File: src/rtl/spi_bus_bridge_pkg.sv
// Shared types and frame-length helpers for the serial-to-register-bus bridge.
package spi_bus_bridge_pkg;

    typedef enum logic [2:0] {
        IDLE  = 3'd0,
        ADDR  = 3'd1,
        RW    = 3'd2,
        WDATA = 3'd3,
        RWAIT = 3'd4,
        RESP  = 3'd5
    } state_t;

    function automatic int wr_frame_len(input int aw, input int dw);
        return aw + dw + 2;
    endfunction

    function automatic int resp_len(input int dw);
        return dw + 2;
    endfunction

endpackage

File: src/rtl/spi_bus_bridge_if.sv
// Parallel register bus driven by the bridge (master) toward the register decode (slave).
interface spi_bus_bridge_if #(
    parameter int AW       = 5,
    parameter int DW       = 8,
    parameter int ADDR_LSB = 2
);
    // bus_we/bus_re are single-cycle strobes qualified by bus_addr (and bus_wr_data);
    // bus_rd_data is only meaningful in a cycle where bus_rd_ack is high.
    logic [AW+ADDR_LSB-1:0] bus_addr;
    logic [DW-1:0]          bus_wr_data;
    logic                   bus_we;
    logic                   bus_re;
    logic [DW-1:0]          bus_rd_data;
    logic                   bus_rd_ack;

    modport master (
        output bus_addr, bus_wr_data, bus_we, bus_re,
        input  bus_rd_data, bus_rd_ack
    );

    modport slave (
        input  bus_addr, bus_wr_data, bus_we, bus_re,
        output bus_rd_data, bus_rd_ack
    );
endinterface

File: src/rtl/spi_bus_tx.sv
// Load-and-shift response transmitter: start bit, DW data bits MSB first, status bit.
module spi_bus_tx
    import spi_bus_bridge_pkg::*;
#(
    parameter int DW = 8
) (
    input  logic          clk,
    input  logic          reset_l,
    input  logic          load,
    input  logic [DW-1:0] data,
    input  logic          status,
    output logic          spi_dout,
    output logic          busy
);
    localparam int LEN = resp_len(DW);
    localparam int CW  = $clog2(LEN + 1);

    logic [LEN-1:0] r_sh;
    logic [CW-1:0]  r_cnt;

    // Zero fill on shift leaves the line low once the frame has gone out.
    always_ff @(posedge clk or negedge reset_l) begin
        if (!reset_l) begin
            r_sh  <= '0;
            r_cnt <= '0;
        end else if (load) begin
            r_sh  <= {1'b1, data, status};
            r_cnt <= CW'(LEN);
        end else if (r_cnt != '0) begin
            r_sh  <= r_sh << 1;
            r_cnt <= r_cnt - 1'b1;
        end
    end

    assign spi_dout = r_sh[LEN-1];
    assign busy     = (r_cnt != '0);

endmodule

File: src/rtl/spi_bus_bridge.sv
// Serial command frames in, register bus strobes out; reads answered with a framed response.
module spi_bus_bridge
    import spi_bus_bridge_pkg::*;
#(
    parameter int AW       = 5,
    parameter int DW       = 8,
    parameter int ADDR_LSB = 2,
    parameter int TIMEOUT  = 15
) (
    input  logic             clk,
    input  logic             reset_l,
    input  logic             spi_din,
    output logic             spi_dout,
    output logic             overrun,
    input  logic             overrun_clr,
    spi_bus_bridge_if.master bus,
    output state_t           o_dbg_state
);
    localparam int ACW = (AW > 1) ? $clog2(AW) : 1;
    localparam int DCW = $clog2(DW + 1);
    localparam int WCW = $clog2(TIMEOUT + 1);

    state_t                 r_state, w_state_nxt;
    logic [ACW-1:0]         r_acnt;
    logic [DCW-1:0]         r_dcnt;
    logic [WCW-1:0]         r_wcnt;
    logic [AW-1:0]          r_addr_sh;
    logic [DW-1:0]          r_data_sh;
    logic                   r_need_low;
    logic                   r_overrun;
    logic [AW+ADDR_LSB-1:0] r_bus_addr;
    logic [DW-1:0]          r_bus_wr_data;
    logic                   r_bus_we;
    logic                   r_bus_re;

    logic                   w_do_write;
    logic                   w_do_read;
    logic                   w_tx_load;
    logic [DW-1:0]          w_tx_data;
    logic                   w_tx_status;
    logic                   w_tx_busy;

    always_ff @(posedge clk or negedge reset_l) begin
        if (!reset_l) r_state <= IDLE;
        else          r_state <= w_state_nxt;
    end

    always_comb begin
        w_state_nxt = r_state;
        w_do_write  = 1'b0;
        w_do_read   = 1'b0;
        w_tx_load   = 1'b0;
        w_tx_data   = '0;
        w_tx_status = 1'b0;
        case (r_state)
            IDLE:  if (spi_din && !r_need_low) w_state_nxt = ADDR;
            ADDR:  if (r_acnt == ACW'(AW - 1)) w_state_nxt = RW;
            RW: begin
                if (spi_din) begin
                    w_state_nxt = WDATA;
                end else begin
                    w_do_read   = 1'b1;
                    w_state_nxt = RWAIT;
                end
            end
            WDATA: begin
                if (r_dcnt == DCW'(DW - 1)) begin
                    w_do_write  = 1'b1;
                    w_state_nxt = IDLE;
                end
            end
            RWAIT: begin
                // An ack in the final wait cycle still beats the timeout.
                if (bus.bus_rd_ack) begin
                    w_tx_load   = 1'b1;
                    w_tx_data   = bus.bus_rd_data;
                    w_state_nxt = RESP;
                end else if (r_wcnt == WCW'(TIMEOUT)) begin
                    w_tx_load   = 1'b1;
                    w_tx_status = 1'b1;
                    w_state_nxt = RESP;
                end
            end
            RESP:    if (!w_tx_busy) w_state_nxt = IDLE;
            default: w_state_nxt = IDLE;
        endcase
    end

    always_ff @(posedge clk or negedge reset_l) begin
        if (!reset_l) begin
            r_acnt        <= '0;
            r_dcnt        <= '0;
            r_wcnt        <= '0;
            r_addr_sh     <= '0;
            r_data_sh     <= '0;
            r_need_low    <= 1'b0;
            r_overrun     <= 1'b0;
            r_bus_addr    <= '0;
            r_bus_wr_data <= '0;
            r_bus_we      <= 1'b0;
            r_bus_re      <= 1'b0;
        end else begin
            r_bus_we <= 1'b0;
            r_bus_re <= 1'b0;
            case (r_state)
                IDLE: begin
                    r_acnt <= '0;
                    r_dcnt <= '0;
                    if (!spi_din) r_need_low <= 1'b0;
                end
                ADDR: begin
                    r_addr_sh <= AW'({r_addr_sh, spi_din});
                    if (r_acnt != ACW'(AW - 1)) r_acnt <= r_acnt + 1'b1;
                end
                WDATA: begin
                    r_data_sh <= DW'({r_data_sh, spi_din});
                    if (r_dcnt != DCW'(DW)) r_dcnt <= r_dcnt + 1'b1;
                end
                RWAIT: if (r_wcnt != WCW'(TIMEOUT)) r_wcnt <= r_wcnt + 1'b1;
                // A stray high bit mid-frame must not be mistaken for a start bit.
                RESP:  if (!w_tx_busy) r_need_low <= 1'b1;
                default: ;
            endcase

            if (w_do_write) begin
                r_bus_addr    <= (AW+ADDR_LSB)'(r_addr_sh) << ADDR_LSB;
                r_bus_wr_data <= DW'({r_data_sh, spi_din});
                r_bus_we      <= 1'b1;
            end
            if (w_do_read) begin
                r_bus_addr <= (AW+ADDR_LSB)'(r_addr_sh) << ADDR_LSB;
                r_bus_re   <= 1'b1;
                r_wcnt     <= WCW'(1);
            end

            if (overrun_clr)
                r_overrun <= 1'b0;
            else if (spi_din && (r_state == RWAIT || r_state == RESP))
                r_overrun <= 1'b1;
        end
    end

    spi_bus_tx #(.DW(DW)) u_tx (
        .clk      (clk),
        .reset_l  (reset_l),
        .load     (w_tx_load),
        .data     (w_tx_data),
        .status   (w_tx_status),
        .spi_dout (spi_dout),
        .busy     (w_tx_busy)
    );

    assign bus.bus_addr    = r_bus_addr;
    assign bus.bus_wr_data = r_bus_wr_data;
    assign bus.bus_we      = r_bus_we;
    assign bus.bus_re      = r_bus_re;
    assign overrun         = r_overrun;
    assign o_dbg_state     = r_state;

endmodule
File: src/flat_wrapper.sv
// flat-port wrapper written by rule: the top's interface ports become plain ports
module spi_bus_bridge_flat import spi_bus_bridge_pkg::*;
#(
    parameter int AW       = 5,
    parameter int DW       = 8,
    parameter int ADDR_LSB = 2,
    parameter int TIMEOUT  = 15
)
  (clk, reset_l, spi_din, spi_dout, overrun, overrun_clr, o_dbg_state, bus_bus_addr, bus_bus_wr_data, bus_bus_we, bus_bus_re, bus_bus_rd_data, bus_bus_rd_ack);
  spi_bus_bridge_if #(.AW(AW), .DW(DW), .ADDR_LSB(ADDR_LSB)) bus_i ();
  input  logic clk;
  input  logic reset_l;
  input  logic spi_din;
  output logic spi_dout;
  output logic overrun;
  input  logic overrun_clr;
  output state_t o_dbg_state;
  output wire logic [$bits(bus_i.bus_addr)-1:0] bus_bus_addr;
  output wire logic [$bits(bus_i.bus_wr_data)-1:0] bus_bus_wr_data;
  output wire logic [$bits(bus_i.bus_we)-1:0] bus_bus_we;
  output wire logic [$bits(bus_i.bus_re)-1:0] bus_bus_re;
  input wire logic [$bits(bus_i.bus_rd_data)-1:0] bus_bus_rd_data;
  input wire logic [$bits(bus_i.bus_rd_ack)-1:0] bus_bus_rd_ack;
  assign bus_bus_addr = bus_i.bus_addr;
  assign bus_bus_wr_data = bus_i.bus_wr_data;
  assign bus_bus_we = bus_i.bus_we;
  assign bus_bus_re = bus_i.bus_re;
  assign bus_i.bus_rd_data = bus_bus_rd_data;
  assign bus_i.bus_rd_ack = bus_bus_rd_ack;
  spi_bus_bridge #(.AW(AW), .DW(DW), .ADDR_LSB(ADDR_LSB), .TIMEOUT(TIMEOUT)) u_core (.clk(clk), .reset_l(reset_l), .spi_din(spi_din), .spi_dout(spi_dout), .overrun(overrun), .overrun_clr(overrun_clr), .bus(bus_i), .o_dbg_state(o_dbg_state));
endmodule
File: config.mk
export PLATFORM = ihp-sg13g2
export DESIGN_NAME = spi_bus_bridge_flat
export DESIGN_NICKNAME = d
export VERILOG_FILES = /design/src/rtl/spi_bus_bridge_pkg.sv /design/src/rtl/spi_bus_bridge_if.sv /design/src/rtl/spi_bus_tx.sv /design/src/rtl/spi_bus_bridge.sv /design/src/flat_wrapper.sv
export SDC_FILE = /design/constraint.sdc
export NUM_CORES = 1
export LEC_CHECK = 0
export ABC_CLOCK_PERIOD_IN_PS = 3170
export BUFFER_PORTS_ARGS = -buffer_cell sg13g2_buf_2
export CORE_MARGIN = 25
export CORE_UTILIZATION = 48
export DETAILED_ROUTE_END_ITERATION = 7
export HOLD_SLACK_MARGIN = 0.08
export PLACE_DENSITY = 0.7
export SLEW_MARGIN = 20
export SYNTH_ARGS = -nofsm -noshare
export SYNTH_HDL_FRONTEND = slang
export SYNTH_SLANG_ARGS = --single-unit
File: constraint.sdc
create_clock -name clk -period 3.17 [get_ports clk]
set_input_delay 0.317 -clock clk [delete_from_list [all_inputs] [get_ports clk]]
set_output_delay 0.317 -clock clk [all_outputs]
set_load 0.05 [all_outputs]
==> results of run 1 <==
metrics by stage:
stage          setup slack [ns]  total power [mW]  instance area, um^2  hold WS [ns]  util [%]
6_report                   1.81              2.79                 5440         0.105      58.5
5_1_grt                    1.71              2.96                 5440        0.0844      58.5
4_1_cts                    1.79              2.81                 5440        0.0905      58.5
3_5_place_dp               1.89              2.22                 5010         0.281      53.9
3_3_place_gp               1.92              2.20                 5010         0.275      53.9
2_1_floorplan              1.96              2.05                 4730         0.267         -
worst max-delay path, cell delays in order (launching register included):
cell and delay, ns:
dfrbpq_1 0.23, buf_1 0.16, buf_1 0.15, buf_2 0.18
Yosys cell counts:
| cell | instances | share of area [%] |
|---|---|---|
| nor2_2 | 3 | 0.69 |
| and4_1 | 1 | 0.31 |
| o21ai_1 | 28 | 5.4 |
| nand2_2 | 1 | 0.23 |
| buf_4 | 2 | 0.61 |
| or2_1 | 3 | 0.58 |
| nor2_1 | 11 | 1.7 |
| buf_1 | 7 | 1.1 |
| nand2b_1 | 8 | 1.5 |
| nand3b_1 | 2 | 0.54 |
| nor3_1 | 5 | 0.96 |
| tielo | 1 | 0.15 |
| nand2_1 | 17 | 2.6 |
| buf_8 | 2 | 1.0 |
| a21oi_1 | 10 | 1.9 |
| nor3_2 | 1 | 0.35 |
| nor2b_2 | 2 | 0.54 |
| and2_1 | 4 | 0.77 |
| inv_1 | 18 | 2.1 |
| xor2_1 | 1 | 0.31 |
| nand3_1 | 5 | 0.96 |
| a21o_1 | 3 | 0.81 |
| buf_2 | 3 | 0.58 |
| nand4_1 | 2 | 0.46 |
| and3_1 | 2 | 0.54 |
| a22oi_1 | 14 | 3.2 |
| nor2b_1 | 3 | 0.58 |
| mux2_1 | 26 | 10 |
| dfrbpq_1 | 57 | 59 |
| nor4_2 | 1 | 0.46 |
placed cells by master, fill, tap and decap left out:
master,n
nand2_2,1
tielo,2
and2_1,4
and3_1,2
or2_1,3
nor2b_2,2
nand3_1,5
a21oi_1,10
buf_4,1
nand2_1,17
o21ai_1,28
buf_8,16
a21o_1,3
buf_2,32
nand4_1,2
dfrbpq_1,57
inv_1,25
a22oi_1,14
nand3b_1,2
mux2_1,26
nor3_1,5
nor2b_1,3
xor2_1,1
nor4_2,1
and4_1,1
nor2_1,11
buf_1,20
nor2_2,3
nand2b_1,8
nor3_2,1
layout make-up:
type                    count  area (um^2)  share of cell area [%]
tie cells                   2         14.5                   0.267
inverters                  18         98.0                    1.80
repair buffers             52          435                    8.00
clock buffers              17          392                    7.20
clock inverters             7         38.1                   0.700
multi-input cells         153         1670                    30.7
flip-flops and latches     57         2790                    51.3
power groups by stage:
stage / sequential [mW] / combinational (mW) / clock (mW)
after detailed placement: 1.49 / 0.726 / 0
final: 1.48 / 0.723 / 0.589
after global routing: 1.51 / 0.800 / 0.641
after CTS: 1.49 / 0.729 / 0.600
after floorplan: 1.55 / 0.498 / 0
after global placement: 1.49 / 0.715 / 0
worst min path at each step:
stage                                       to  slack, ns  cells past startpoint
2_1_floorplan  u_core.u_tx.r_sh[8]$_DFFE_PN0P_       0.27                      2
3_3_place_gp        u_core.overrun$_DFFE_PN0P_       0.27                      2
3_5_place_dp        u_core.overrun$_DFFE_PN0P_       0.28                      2
4_1_cts             u_core.overrun$_DFFE_PN0P_       0.09                      2
5_1_grt             u_core.overrun$_DFFE_PN0P_       0.08                      2
6_report            u_core.overrun$_DFFE_PN0P_       0.10                      2
sequential cells by signal, summed over array words and instances, names as in the netlist, 3 cells and up:
register / count
u_core.r_wcnt: 4
u_core.o_dbg_state: 3
u_core.r_dcnt: 4
u_core.r_acnt: 3
u_core.r_addr_sh: 5
u_core.u_tx.r_cnt: 4
u_core.u_tx.r_sh: 10
u_core.r_data_sh: 7
u_core.bus.bus_addr: 5
u_core.bus.bus_wr_data: 8
layer usage:
metal / up-vias / wire [um]
Metal5: - / 0
Metal1: 998 / -
Metal4: 0 / 143
Metal3: 23 / 3480
Metal2: 806 / 3640
logic make-up (layout without fill, tap and decap cells):
family                    count (synthesis)  count (layout)  synth area share [%]
AOI/OAI and AO/OA                        55              55                  11.3
xor gates and xnor gates                  1               1                 0.307
buffers and inverters                    32              94                  5.34
DFF                                      57              57                  59.1
muxes                                    26              26                  9.99
other                                     1               2                 0.154
and+or+nand+nor                          71              71                  13.8
==> metrics, run 1 <==
DR WL/cell 23.7 um; initial antenna violation count 0; CTS tree done; Inserted Clock Buffers 17; Final HPWL DP 5500 um; CTS Buffer Depth 2; largest net degree at the start of global routing 17; area grow syn2layout 15.2%; Leakage 275 nW; via/cell ratio 5.97; failing checks max-fanout violations; die span in x 149 um; GP Congestion 0.505; Final Hold Vio Count 0; setup TNS 0 ns; # diodes 0; Net Switching 0.735 mW; R2R depth 7; Crit path required time 2.85 ns; CP Launch Point u_core.o_dbg_state[0]$_DFFE_PN0P_; R2R Setup Slk 1.88 ns; dpl cells 282; CTS resizes 0; die area 0.0223 mm^2; Chip Height 149 um; Peak VDD IR 4.55 mV; Warnings, synthesis 1; reg2reg start u_core.o_dbg_state[0]$_DFFE_PN0P_; Max FO, Critical Path 6; Max-Slew Margin vs Limit 89.2%; Cell Count, Final, Fillers Out 306; max-slew violation count 0; RSZ-0062 raised after global routing no; Fmax achieved 737 MHz; crit path launch type register; CTS root buf buf_4; pwr dens 513 mW/mm^2; Initial DRT Pass Iterations 4; Worst-Margin Slew 0.270 ns; Metal2 Usage GRT 11.7%; max-fanout violation count 1; Worst Skew 0.00467 ns; syn_area_per_cell 19.4 um^2; DRC violation count after routing 0; core area 0.00930 mm^2; Hold WC Path Type in -> reg; nets 314; CP endpoint kind output port; post-CTS setup buffer count 0; # IOs 35; Post-Route WL 7260 um; grt Metal4 use 0.0418%; vias in the first global route 1,887; clk sinks 57; synthesized area 0.00472 mm^2; filler instances 486; Crit path arrival time 1.04 ns; worst setup path end o_dbg_state[0]; row count 25; grt Metal3 use 7.96%; I/O Buffers 32; outcome finished, violations left; Seq/Total Area, Yosys 59.1%; Initial Util 50.8%; Clock Latency Late Sink 0.33 ns; first-pass GRT wire length 11,700 um; Comb pwr share 25.9%; Yosys cell types 30; Final Cycle Share 42.8%; hold_sp overrun_clr; routed via count 1,827; Setup violations, final 0; layout cell share with drive strength beyond 1 18.6%; grt ovf 0; antenna-violating nets left 0; Synth Instances 243; R2R Path End u_core.u_tx.r_sh[2]$_DFFE_PN0P_; H-tree depth 4; sequential power share 53.0%; # Taps 0; Crit Path Class reg -> out; Pint 2.06 mW; Seq cells post-synth 57; sw frac 26.3%; GRT Resource Usage Total 4.82%; max-cap check violation count 0; Tmin final 1.36 ns; global route hottest layer Metal2; Clock power frac 21.1%; CTS Hold Bufs 0; Initial DRC Count 184; Worst-path clk slew 0.03 ns
Note: power is estimated with default switching activity, not from simulation.
==> inputs of run 2 (changes only) <==
--- a/config.mk
+++ b/config.mk
@@ -5,13 +5,13 @@
 export SDC_FILE = /design/constraint.sdc
 export NUM_CORES = 1
 export LEC_CHECK = 0
-export ABC_CLOCK_PERIOD_IN_PS = 3170
+export ABC_CLOCK_PERIOD_IN_PS = 1100
 export BUFFER_PORTS_ARGS = -buffer_cell sg13g2_buf_2
 export CORE_MARGIN = 25
 export CORE_UTILIZATION = 48
 export DETAILED_ROUTE_END_ITERATION = 7
 export HOLD_SLACK_MARGIN = 0.08
-export PLACE_DENSITY = 0.7
+export PLACE_DENSITY = 0.73
 export SLEW_MARGIN = 20
 export SYNTH_ARGS = -nofsm -noshare
 export SYNTH_HDL_FRONTEND = slang
==> constraint.sdc (replaced) <==
create_clock -name clk -period 1.1 [get_ports clk]
set_input_delay 0.11 -clock clk [delete_from_list [all_inputs] [get_ports clk]]
set_output_delay 0.11 -clock clk [all_outputs]
set_load 0.05 [all_outputs]
==> metrics, run 2 (synthesis gave the netlist of run 1 again) <==
Clock Latency Late Sink 0.33 ns (about the same); most frequent cells in the layout dfrbpq_1, buf_2, buf_1, o21ai_1, mux2_1; largest net degree at the start of global routing 17 (unchanged); H-tree depth 4 (unchanged); Leakage 258 nW (-6.2%); Crit Path Class reg -> reg; Net Switching 2.22 mW (+200%); largest reg by FF count u_core.u_tx.r_sh; DR WL/cell 23.0 um (-3.1%); Largest delay share family, worst path simple AND/OR/NAND/NOR gates; final core utilization 63.2% (+4.7 points); Final Hold Vio Count 0 (unchanged); Crit path arrival time 1.23 ns (+0.19 ns); Crit path required time 1.31 ns (-1.54 ns); Pint 6.14 mW (+200%); critical path, cell by cell nor2b_2 -> and2_1 -> buf_1 -> mux2_1; DRC violation count after routing 0 (unchanged); outcome finished, violations left; GP Congestion 0.505 (about the same); clk sinks 57 (unchanged); Comb pwr share 27.2% (+1.3 points); Worst path slowest cell dfrbpq_2; R2R Setup Slk 0.08 ns (-1.80 ns); max-fanout violation count 1 (unchanged); Cell Count, Final, Fillers Out 339 (+11%); Final HPWL DP 5710 um (+3.9%); sw frac 26.5% (+0.23 points); I/O Buffers 32 (unchanged); die span in x 149 um (unchanged); die area 0.0223 mm^2 (unchanged); max incr delay on CP 0.23 ns (about the same); crit path launch type register; hold depth 3 (+1); max-cap check violation count 0 (unchanged); first-pass GRT wire length 12,200 um (+4.2%); pwr dens 1420 mW/mm^2 (+180%); Post-Route WL 7790 um (+7.3%); setup TNS 0 ns (unchanged); max-slew violation count 0 (unchanged); CTS tree done; Hold WC Path Type in -> reg; core area 0.00930 mm^2 (unchanged); Max-Slew Margin vs Limit 91.2% (+2.0 points); vias in the first global route 1,975 (+4.7%); # IOs 35 (unchanged); CTS Buffer Depth 2 (unchanged); Chip Height 149 um (unchanged); area grow syn2layout 24.4%; Initial DRT Pass Iterations 4 (unchanged); Peak VDD IR 10.6 mV (+130%); Worst Skew 0.00732 ns (+0.00265 ns); Clock power frac 21.8% (+0.7 points); # diodes 0 (unchanged); RSZ-0062 raised after global routing no; Tmin final 1.02 ns; Initial Util 50.8% (unchanged); initial antenna violation count 0 (unchanged); Worst-Margin Slew 0.220 ns (-0.0502 ns); antenna-violating nets left 0 (unchanged); GRT Resource Usage Total 5.03% (+0.21 points); CTS root buf buf_4; hold_sp overrun_clr; Setup violations, final 0 (unchanged); failing checks max-fanout violations; nets 339 (+8.0%); sink of the worst hold path u_core.overrun$_DFFE_PN0P_; row count 25 (unchanged); via/cell ratio 5.81 (-2.8%); commonest non-fill, non-tap cell in the layout dfrbpq_1; R2R Path End u_core.r_addr_sh[1]$_DFFE_PN0P_; CP endpoint kind register; max reg flops 10 (unchanged); sequential power share 51.0% (-2.0 points); Inserted Clock Buffers 17 (unchanged); R2R depth 4 (-3); layout cell share with drive strength beyond 1 20.6% (+2.0 points); Final Cycle Share 92.4%; Worst-path clk slew 0.03 ns (about the same); grt ovf 0 (unchanged); Fmax achieved 984 MHz; Max FO, Critical Path 7 (+1); Initial DRC Count 98 (-47%); reg2reg start u_core.o_dbg_state[0]$_DFFE_PN0P_; worst path buffer plus inverter count 1 (-2); Crit path depth 4 (+1); dpl cells 293 (+3.9%); routed via count 1,968 (+7.7%); # Taps 0 (unchanged)
## run 2: cell types whose count changed in the layout (fill, tap and decap cells not counted), sizes merged
cell	change
buf	+21
dlygate4sd3	+12
## run 2: worst max path at each step
stage / startpoint / to / slack, ns
floorplan: u_core.o_dbg_state[0]$_DFFE_PN0P_ / u_core.bus.bus_addr[2]$_DFFE_PN0P_ / 0.006
global placement: u_core.o_dbg_state[1]$_DFFE_PN0P_ / u_core.u_tx.r_sh[2]$_DFFE_PN0P_ / 0.08
detailed placement: u_core.r_dcnt[2]$_DFFE_PN0P_ / u_core.bus.bus_wr_data[4]$_DFFE_PN0P_ / 0.07
CTS: u_core.r_dcnt[2]$_DFFE_PN0P_ / u_core.bus.bus_wr_data[4]$_DFFE_PN0P_ / 0.06
global route: u_core.u_tx.r_cnt[0]$_DFFE_PN0P_ / u_core.o_dbg_state[0]$_DFFE_PN0P_ / 0.004
finish: u_core.o_dbg_state[0]$_DFFE_PN0P_ / u_core.r_addr_sh[1]$_DFFE_PN0P_ / 0.08
## run 2: cell type report
cell class              instances  area, um^2
repair buffers                 77         804
clock buffers                  25         450
flip-flops and latches         57        2800
tie cells                       2        14.5
multi-input cells             153        1670
clock inverters                 7        38.1
fillers                       454        3420
inverters                      18        98.0
## run 2: power by group through the flow
stage                     registers, mW  logic [mW]  clock network [mW]
final                              4.27        2.28                1.82
after global routing               4.34        2.51                1.96
after CTS                          4.27        2.28                1.85
after detailed placement           4.29        2.23                   0
after global placement             4.28        2.19                   0
after floorplan                    4.49        1.43                   0
## run 2: stage by stage
stage	setup slack (ns)	power, mW	hold slack [ns]	instance area, um^2
floorplan	0.00605	5.92	0.166	4740
global placement	0.0843	6.47	0.226	5180
detailed placement	0.0675	6.52	0.227	5180
CTS	0.0601	8.40	0.251	5860
global route	0.00386	8.81	0.246	5880
finish	0.0833	8.36	0.259	5880
## run 2: worst register-to-register path, stage delays in order, from the launching register on
cell      delay [ns]
dfrbpq_2        0.23
nor2b_2         0.18
and2_1          0.13
buf_1           0.16
mux2_1          0.20
## run 2: layer usage
metal	wire length (um)	up-vias	track usage, %	share of wire [%]
Metal5	0	-	0	0
Metal2	3980	864	12.4	51
Metal4	245	0	0.167	3.1
Metal3	3560	45	8.07	46
Metal1	-	1059	-	-
## run 2: repair_timing
item,4_1_cts,5_1_grt
hold buffers,12,0
setup buffers,0,2
endpoints found under the setup margin,0,12
gates resized for setup,0,2
endpoints found under the hold margin,19,0
==> inputs of run 3 (changes only) <==
--- a/config.mk
+++ b/config.mk
@@ -5,8 +5,10 @@
 export SDC_FILE = /design/constraint.sdc
 export NUM_CORES = 1
 export LEC_CHECK = 0
+export ABC_AREA = 1
 export ABC_CLOCK_PERIOD_IN_PS = 1100
 export BUFFER_PORTS_ARGS = -buffer_cell sg13g2_buf_2
+export CORE_ASPECT_RATIO = 0.5
 export CORE_MARGIN = 25
 export CORE_UTILIZATION = 48
 export DETAILED_ROUTE_END_ITERATION = 7
==> metrics, run 3 <==
DRC violation count after routing 0 (unchanged); most common cell in the netlist nand2_1; CTS Buffer Depth 2 (unchanged); Final Cycle Share 93.7% (+1.3 points); CTS tree done; Synth area leader dfrbpq_1; Fmax achieved 970 MHz (-1.4%); Hold WC Path Type reg -> reg; synthesized area 0.00478 mm^2 (+1.2%); Worst-Margin Slew 0.225 ns (+0.00555 ns); core area 0.00957 mm^2 (+2.9%); first-pass GRT wire length 13,200 um (+8.7%); outcome finished, violations left; layout cell share with drive strength beyond 1 23.1% (+2.5 points); Yosys cell types 26 (-13%); critical path, cell by cell inv_2 -> nor3_1 -> buf_1 -> buf_1 -> nor2_1 -> a21oi_1; Max-Slew Margin vs Limit 91.0% (-0.22 points); via/cell ratio 5.45 (-6.2%); area grow syn2layout 35.7%; synth top area cells dfrbpq_1, nand2_1, o21ai_1, nor2_1, a21oi_1; die area 0.0231 mm^2 (+3.5%); GP Congestion 0.477 (-5.5%); max-fanout violation count 1 (unchanged); pre-CTS setup slack -0.0229 ns (-0.0904 ns); Max FO, Critical Path 8 (+1); Worst path slowest cell dfrbpq_2; row count 18 (-28%); grt ovf 0 (unchanged); Leakage 251 nW (-2.5%); top post-synthesis cells by count nand2_1, dfrbpq_1, inv_1, o21ai_1, nor2_1; antenna-violating nets left 0 (unchanged); I/O Buffers 32 (unchanged); max-slew violation count 0 (unchanged); area share of the largest cell type after synthesis 58.4% (-0.72 points); # IOs 35 (unchanged); CTS root buf buf_8; Post-Route WL 8240 um (+5.8%); Warnings, synthesis 1 (unchanged); Synth Instances 294 (+21%); DR WL/cell 20.0 um (-13%); Seq cells post-synth 57 (unchanged); syn_area_per_cell 16.3 um^2 (-16%); clk sinks 57 (unchanged); Setup violations, final 0 (unchanged); pwr dens 1460 mW/mm^2 (+2.7%); largest net degree at the start of global routing 17 (unchanged); cell area after layout 0.00649 mm^2 (+10%); routed via count 2,238 (+14%); Metal2 WL 4650 um (+17%); largest reg by FF count u_core.u_tx.r_sh; most frequent cells in the layout nand2_1, dfrbpq_1, buf_1, buf_2, inv_1; Tmin final 1.03 ns (+0.0139 ns); GRT Resource Usage Total 5.07% (+0.039 points); Worst Skew 0.00918 ns (+0.00186 ns); commonest non-fill, non-tap cell in the layout nand2_1; top_reg_cell synth dfrbpq_1; Chip Height 121 um (-19%); # Taps 0 (unchanged); Initial DRT Pass Iterations 4 (unchanged); Largest delay share family, worst path buffers and inverters; Tot Pwr 9.48 mW (+13%); max incr delay on CP 0.23 ns (about the same); failing checks max-fanout violations; max-cap check violation count 0 (unchanged); Crit path depth 6 (+2); Crit path arrival time 1.20 ns (-0.03 ns); nets 411 (+21%); Final HPWL DP 5930 um (+3.8%); Inserted Clock Buffers 17 (unchanged); vias in the first global route 2,233 (+13%); routed wl Metal4 177 um (-28%); Seq/Total Area, Yosys 58.4% (-0.72 points); Initial Util 50.0% (-0.83 points); Peak VDD IR 29.9 mV (+180%); Metal3 wire len 3410 um (-4.2%); dpl cell area 0.00527 mm^2 (+1.9%); Initial DRC Count 125 (+28%); CP endpoint kind register; initial antenna violation count 0 (unchanged); max reg flops 10 (unchanged); die span in x 191 um (+28%); hold depth 2 (-1); Crit Path Class reg -> reg; setup ws final 0.0693 ns (-0.0139 ns); crit-path most repeated cell buf_1; worst path buffer plus inverter count 3 (+2); Crit path required time 1.27 ns (-0.04 ns); crit path launch type register; Clock Latency Late Sink 0.29 ns (-0.04 ns); # diodes 0 (unchanged); H-tree depth 4 (unchanged); R2R depth 6 (+2); Worst-path clk slew 0.03 ns (about the same); Final Hold Vio Count 0 (unchanged)
==> run 3: cell count changes after synthesis, moves of 5 or more <==
cell	previous run	this run
nand3_1	5	14
a22oi_1	14	0
mux2_1	26	3
inv_2	0	6
nand2_2	1	6
a21oi_1	10	17
nand2_1	17	58
nor2_1	11	27
inv_1	18	28
==> run 3: per-stage QoR <==
step	hold slack, ns	std cells	util [%]	setup TNS [ns]
detailed placement	0.223	350	55.1	-0.0229
global route	0.309	411	67.8	-0.0738
floorplan	0.163	295	-	0
CTS	0.286	395	66.2	0
finish	0.287	411	67.8	0
global placement	0.222	350	55.1	0
==> run 3: layout make-up <==
cell class	instances	area, um^2
Clock buffer	25	807
Timing Repair Buffer	91	904
Fill cell	438	3080
Tie cell	2	14.5
Inverter	37	229
Sequential cell	57	2800
Multi-Input combinational cell	192	1700
Clock inverter	7	38.1
==> run 3: cells by family (layout without fill, tap and decap cells) <==
family,after synthesis,count (layout),synth area share (%)
AO/OA/AOI/OAI,45,45,8.54
XOR/XNOR,1,1,0.303
buffers and inverters,44,160,6.41
flip-flops,57,57,58.4
multiplexers,3,3,1.14
other,1,2,0.152
AND/OR/NAND/NOR,143,143,25.1
==> run 3: repair_timing <==
item	in CTS	in global routing
pin swaps	2	8
hold endpoints to repair	15	0
setup buffers	0	16
hold buffers	13	0
resized for setup	3	12
setup endpoints to repair	2	32
==> run 3: path summary, 6_finish.rpt <==
path	slack [ns]	startpoint	endpoint
max	0.07	u_core.o_dbg_state[0]$_DFFE_PN0P_	u_core.r_addr_sh[4]$_DFFE_PN0P_
min	0.29	u_core.r_data_sh[3]$_DFFE_PN0P_	u_core.r_data_sh[3]$_DFFE_PN0P_
max reg2reg	0.07	u_core.o_dbg_state[0]$_DFFE_PN0P_	u_core.r_addr_sh[4]$_DFFE_PN0P_
min reg2reg	0.29	u_core.r_data_sh[3]$_DFFE_PN0P_	u_core.r_data_sh[3]$_DFFE_PN0P_
max in group asynchronous	0.32	reset_l	u_core.r_wcnt[2]$_DFFE_PN0P_
min in group asynchronous	0.40	reset_l	u_core.r_addr_sh[0]$_DFFE_PN0P_
==> run 3: metal layers <==
layer | GRT usage (%) | up-vias | part of all wire (%)
Metal1 | - | 1204 | -
Metal2 | 13.0 | 998 | 56
Metal3 | 7.88 | 36 | 41
Metal4 | 0 | 0 | 2.1
Metal5 | 0 | - | 0
==> run 3: power breakdown <==
group          total, mW  switching (mW)  internal [mW]
logic               2.28            1.35          0.926
registers           4.13           0.284           3.85
clock network       3.07           0.800           2.27
total               9.48            2.43           7.05
==> run 3: worst register-to-register path, delay by kind of cell (launching register included) <==
kind                   cells  stage delay (ns)
buffers and inverters      3             0.41
flip-flops                 1             0.23
AO/OA/AOI/OAI              1             0.06
AND/OR/NAND/NOR            2             0.22
